<file path="config.mk">
export PLATFORM = asap7
export DESIGN_NAME = pslip_round_ctrl
export DESIGN_NICKNAME = d
export VERILOG_FILES = /design/src/rtl/pslip_round_ctrl.sv
export SDC_FILE = /design/constraint.sdc
export NUM_CORES = 1
export LEC_CHECK = 0
export BUFFER_PORTS_ARGS = -buffer_cell BUFx3_ASAP7_75t_R
export CAP_MARGIN = 40
export CORE_MARGIN = 1
export CORE_UTILIZATION = 50
export CORNER = TC
export CTS_CLUSTER_DIAMETER = 25
export DETAILED_ROUTE_END_ITERATION = 6
export PLACE_DENSITY = 0.76
export SYNTH_ARGS = -nofsm -noshare
export SYNTH_HDL_FRONTEND = slang
export SYNTH_SLANG_ARGS = --single-unit
export TNS_END_PERCENT = 30
</file>
<file path="constraint.sdc">
# times in ps, capacitances in fF
create_clock -name clk -period 650 [get_ports clk]
set_input_delay 32.5 -clock clk [delete_from_list [all_inputs] [get_ports clk]]
set_output_delay 32.5 -clock clk [all_outputs]
set_load 5 [all_outputs]
</file>
<file path="src/rtl/pslip_round_ctrl.sv">
// pslip_round_ctrl: per-slot round sequencer for the pSLIP priority scheduler.
// Snapshots VOQ head priorities, launches the scheduler, counts iteration strobes
// under a watchdog, then publishes the match matrix to the crossbar by valid/ready.
// Optional build macro: PSLIP_EARLY_TERM_EN ends a round early once two consecutive
// strobes carry the same decision (scheduler convergence).
module pslip_round_ctrl #(
    parameter int unsigned N       = 4,
    parameter int unsigned P       = 16,
    parameter int unsigned C       = $clog2(P),
    parameter int unsigned ITER    = 4,
    parameter int unsigned TIMEOUT = 64
) (
    input  logic                             clk,
    input  logic                             reset,
    input  logic                             slot_start,
    input  logic [C-1:0][0:N-1][0:N-1]       voq_pri,
    input  logic                             err_clr,
    output logic                             sched_start,
    output logic [C-1:0][0:N-1][0:N-1]       sched_req,
    input  logic                             sched_ready,
    input  logic [N-1:0][N-1:0]              sched_decision,
    output logic [N-1:0][N-1:0]              xbar_cfg,
    output logic                             xbar_valid,
    input  logic                             xbar_ready,
    output logic                             busy,
    output logic [$clog2(ITER+1)-1:0]        iter_cnt,
    output logic                             overrun_err,
    output logic                             timeout_err
);

    localparam int unsigned IW = $clog2(ITER + 1);
    localparam int unsigned WW = $clog2(TIMEOUT + 1);

    typedef enum logic [1:0] {StIdle, StLaunch, StIter, StPublish} state_e;

    state_e        state_q;
    logic [WW-1:0] wdog_q;
    logic [IW-1:0] iter_next;
    logic          iter_done;
    logic          dec_legal;

`ifdef PSLIP_EARLY_TERM_EN
    logic [N-1:0][N-1:0] prev_q;
    logic                converged;
`endif

    // A legal match has at most one bit per row (input) and per column (output).
    function automatic logic match_legal(input logic [N-1:0][N-1:0] d);
        logic         ok;
        logic [N-1:0] col;
        ok = 1'b1;
        for (int i = 0; i < N; i++) begin
            if (!$onehot0(d[i])) ok = 1'b0;
        end
        for (int j = 0; j < N; j++) begin
            for (int i = 0; i < N; i++) col[i] = d[i][j];
            if (!$onehot0(col)) ok = 1'b0;
        end
        return ok;
    endfunction

    // Strobe bookkeeping: saturating next count, round-complete and legality decode.
    always_comb begin
        iter_next = (iter_cnt == IW'(ITER)) ? iter_cnt : iter_cnt + 1'b1;
        iter_done = (iter_next == IW'(ITER));
        dec_legal = match_legal(sched_decision);
`ifdef PSLIP_EARLY_TERM_EN
        // Needs a previous strobe from this round, hence iter_cnt != 0.
        converged = (iter_cnt != '0) && (sched_decision == prev_q);
        iter_done = iter_done | converged;
`endif
    end

    // Round FSM with registered outputs and sticky error flags.
    always_ff @(posedge clk or negedge reset) begin
        if (!reset) begin
            state_q     <= StIdle;
            wdog_q      <= '0;
            sched_start <= 1'b0;
            sched_req   <= '0;
            xbar_cfg    <= '0;
            xbar_valid  <= 1'b0;
            busy        <= 1'b0;
            iter_cnt    <= '0;
            overrun_err <= 1'b0;
            timeout_err <= 1'b0;
`ifdef PSLIP_EARLY_TERM_EN
            prev_q      <= '0;
`endif
        end else begin
            sched_start <= 1'b0;
            // Clear first so a same-cycle set below takes precedence.
            if (err_clr) begin
                overrun_err <= 1'b0;
                timeout_err <= 1'b0;
            end
            if (slot_start && (state_q != StIdle)) overrun_err <= 1'b1;

            unique case (state_q)
                StIdle: begin
                    if (slot_start) begin
                        sched_req   <= voq_pri;
                        iter_cnt    <= '0;
                        wdog_q      <= '0;
                        sched_start <= 1'b1;
                        busy        <= 1'b1;
                        state_q     <= StLaunch;
                    end
                end
                StLaunch: begin
                    state_q <= StIter;
                end
                StIter: begin
                    if (sched_ready) begin
                        iter_cnt <= iter_next;
                        wdog_q   <= '0;
`ifdef PSLIP_EARLY_TERM_EN
                        prev_q   <= sched_decision;
`endif
                        if (iter_done) begin
                            // An illegal match is a scheduler fault: publish nothing.
                            xbar_cfg   <= dec_legal ? sched_decision : '0;
                            xbar_valid <= 1'b1;
                            state_q    <= StPublish;
                            if (!dec_legal) timeout_err <= 1'b1;
                        end
                    end else if (wdog_q == WW'(TIMEOUT - 1)) begin
                        xbar_cfg    <= '0;
                        xbar_valid  <= 1'b1;
                        timeout_err <= 1'b1;
                        state_q     <= StPublish;
                    end else begin
                        wdog_q <= wdog_q + 1'b1;
                    end
                end
                StPublish: begin
                    if (xbar_ready) begin
                        xbar_valid <= 1'b0;
                        busy       <= 1'b0;
                        state_q    <= StIdle;
                    end
                end
                default: state_q <= StIdle;
            endcase
        end
    end

endmodule

</file>
==> results.toml <==
[setup_path]
critPathRequiredTime_ps = 712
worstPathArrival_ps = 425
cp_cell_sequence = "NAND2x1, OR2x2, INVx3, NOR2x1, OA211x2, OR2x2"
slowest_stage = "DFFASRHQNx1"
crit_family = "simple AND/OR/NAND/NOR gates"
worst_setup_path_end_kind = "flop"
worstSetupStartpointType = "flop"
cp_num_buf_inv = 1
max_stage_delay_ps = 88
crit_type = "reg -> reg"
cp_common_cell = "OR2x2"
worstPathMaxFanout = 67

[clocking]
cts.clk_slew.worst_paths_ps = 25
cts_hold_buf = 73
cts.sinks = 97
clk-insertion-delay-late_ps = 65
cts_setup_buffers = 0
clock-root-buffer = "BUFx4"
cts_buffers = 9
clk_path_buf_depth = 2
htree_num_levels = 3
cts_resized = 0
cts_tree = "done"

[drt]
first_pass_iters = 3
totalWireLength_mm = 1.65
drc = 0
vias = 5583
vias_per_cell = 6.18
drt_iter0_drc = 120
ant_nets = 0
avgRoutedWirePerCell_um = 1.82

[final_layout]
fin_area_um2 = 96.5
multi_input_area_um2 = 25.1
syn2layout_area_growth_pct = 41.4
nets = 904
antennaDiodeCount = 0
fill_cells = 620
final_layout_size_suffix_gt1_share_pct = 47.5
regArea_um2 = 36.8

[floorplanning]
dieArea_um2 = 187
die_y_um = 13.7
core_um2 = 132
ios = 174
start_util_pct = 51.8
rows = 42
dieWidth_um = 13.7

[sta]
skew_ps = 4.61
hold_slack_ps = 4.56
finalHoldViolCount = 0
setup_viol = 0
post-route-min-period_ps = 363
tightest_slew_ps = 274
maxSlewViolCount = 0
period_share_pct = 55.8
rsz0062_at_grt = "false"
max_freq_mhz = 2760
tns_ps = 0
slew_headroom_pct = 14.5

[grt]
grt_pass1_wl_mm = 2.58
grt_max_degree = 68
grt_overflow = 0
grt_use_total_pct = 10.5
grt_pass1_vias = 5165

[placement]
place.gp.congestion = 0.561
port_buffers = 173
place_area_um2 = 88.3
place_hpwl_mm = 1.15

[logic_synthesis]
postSynth.asyncResetShare_pct = 100
synth_seq_cells = 97
netlist_area_um2 = 68.2
yosysMostFrequentCell = "INVx1"
synth_top_cells_by_count = "INVx1, DFFASRHQNx1, AO21x1, AND2x2, AND3x1"
synth-main-ff-cell = "DFFASRHQNx1"
avgSynthCellArea_um2 = 0.147
ys_warn_count = 1
netlist.area_leader.share_pct = 53.9
yosysSeqAreaShare_pct = 53.9
netlist_instances = 464
yosys.area.top_type = "DFFASRHQNx1"
synth_cell_types = 32
synthTopCellsByArea = "DFFASRHQNx1, AO21x1, AND2x2, INVx1, AO31x2"

[job]
drv_cap = 0

[power]
worst_ir_drop_vdd_uv = 2810
power_density_nw_per_um2 = 8120
power.leakage_nw = 72.9

[status]
outcome = "finished, final reports clean"

[hold_path]
hp-class = "in -> reg"
report_power, final:
part,internal (mW),leakage (nW),switching (mW),total [mW]
Sequential,0.245,15.8,0.0263,0.272
Combinational,0.175,55.4,0.245,0.420
Clock,0.0395,1.76,0.0518,0.0912
cell families (layout without fill, tap and decap cells):
logic type	after synthesis	after routing	synth area share, %
flops	97	97	53.9
buf+inv	122	381	9.29
other cells	1	97	0.0641
simple gates	125	125	16.6
compound gates	119	119	20.1
through the flow:
| stage | setup slack (ps) | std cells | util, % | total power, mW |
|---|---|---|---|---|
| after global placement | 287 | 798 | 67.1 | 0.680 |
| final | 287 | 903 | 73.3 | 0.783 |
| after detailed placement | 280 | 798 | 67.1 | 0.684 |
| after global routing | 268 | 903 | 73.3 | 0.809 |
| after CTS | 276 | 883 | 72.2 | 0.783 |
| after floorplan | 354 | 560 | - | 0.554 |
cell usage in the layout, fill, tap and decap left out, drive strengths merged, types with 2 or more instances in the layout:
cell type	Yosys	routed
AND2	67	67
AND3	23	23
AO21	73	73
AO22	3	3
AO31	16	16
AO32	3	3
BUF	21	280
DFFASRHQN	97	97
INV	101	101
NAND2	5	5
NOR2	4	4
NOR3	2	2
OA21	13	13
OA211	2	2
OAI21	3	3
OR2	4	4
OR3	11	11
OR4	9	9
TIEHI	1	97
area by class of cell:
cell class / instances / share of cell area (%)
Clock buffer: 12 / 1.45
Inverter: 101 / 4.61
Tap cell: 84 / 2.54
Tie cell: 97 / 4.40
Timing Repair Buffer: 268 / 22.9
Sequential cell: 97 / 38.1
Multi-Input combinational cell: 244 / 26.0
worst min-delay path: stages:
cell and delay [ps]:
BUFx2 15, BUFx3 20, AO31x2 18
state kept, by name, summed over array words and instances (netlist names):
| register | flops |
|---|---|
| timeout_err | 1 |
| state_q | 2 |
| busy | 1 |
| sched_req | 64 |
| wdog_q | 7 |
| xbar_cfg | 16 |
| xbar_valid | 1 |
| overrun_err | 1 |
| iter_cnt | 3 |
| sched_start | 1 |
worst paths after layout:
check | start | end | slack (ps) | cells past startpoint
max in group asynchronous | reset | sched_req[38]$_DFFE_PN0P_ | 483 | 4
max | state_q[0]$_DFFE_PN0P_ | wdog_q[5]$_DFFE_PN0P_ | 287 | 6
max reg2reg | state_q[0]$_DFFE_PN0P_ | wdog_q[5]$_DFFE_PN0P_ | 287 | 6
min reg2reg | timeout_err$_DFF_PN0_ | timeout_err$_DFF_PN0_ | 58 | 1
min | sched_decision[15] | xbar_cfg[15]$_DFFE_PN0P_ | 5 | 3
min in group asynchronous | reset | sched_req[40]$_DFFE_PN0P_ | 15 | 3
per-layer routing:
layer,part of all wire (%),global-route usage (%),wire length (µm),vias to the layer above
M5,4.7,4.25,77,0
M3,47,20.2,771,464
M2,36,23.8,586,2946
M1,-,-,-,2086
M7,0,0,0,-
M6,0,0,0,0
M4,13,3.93,210,87
Power figures use the tool's default switching activity.
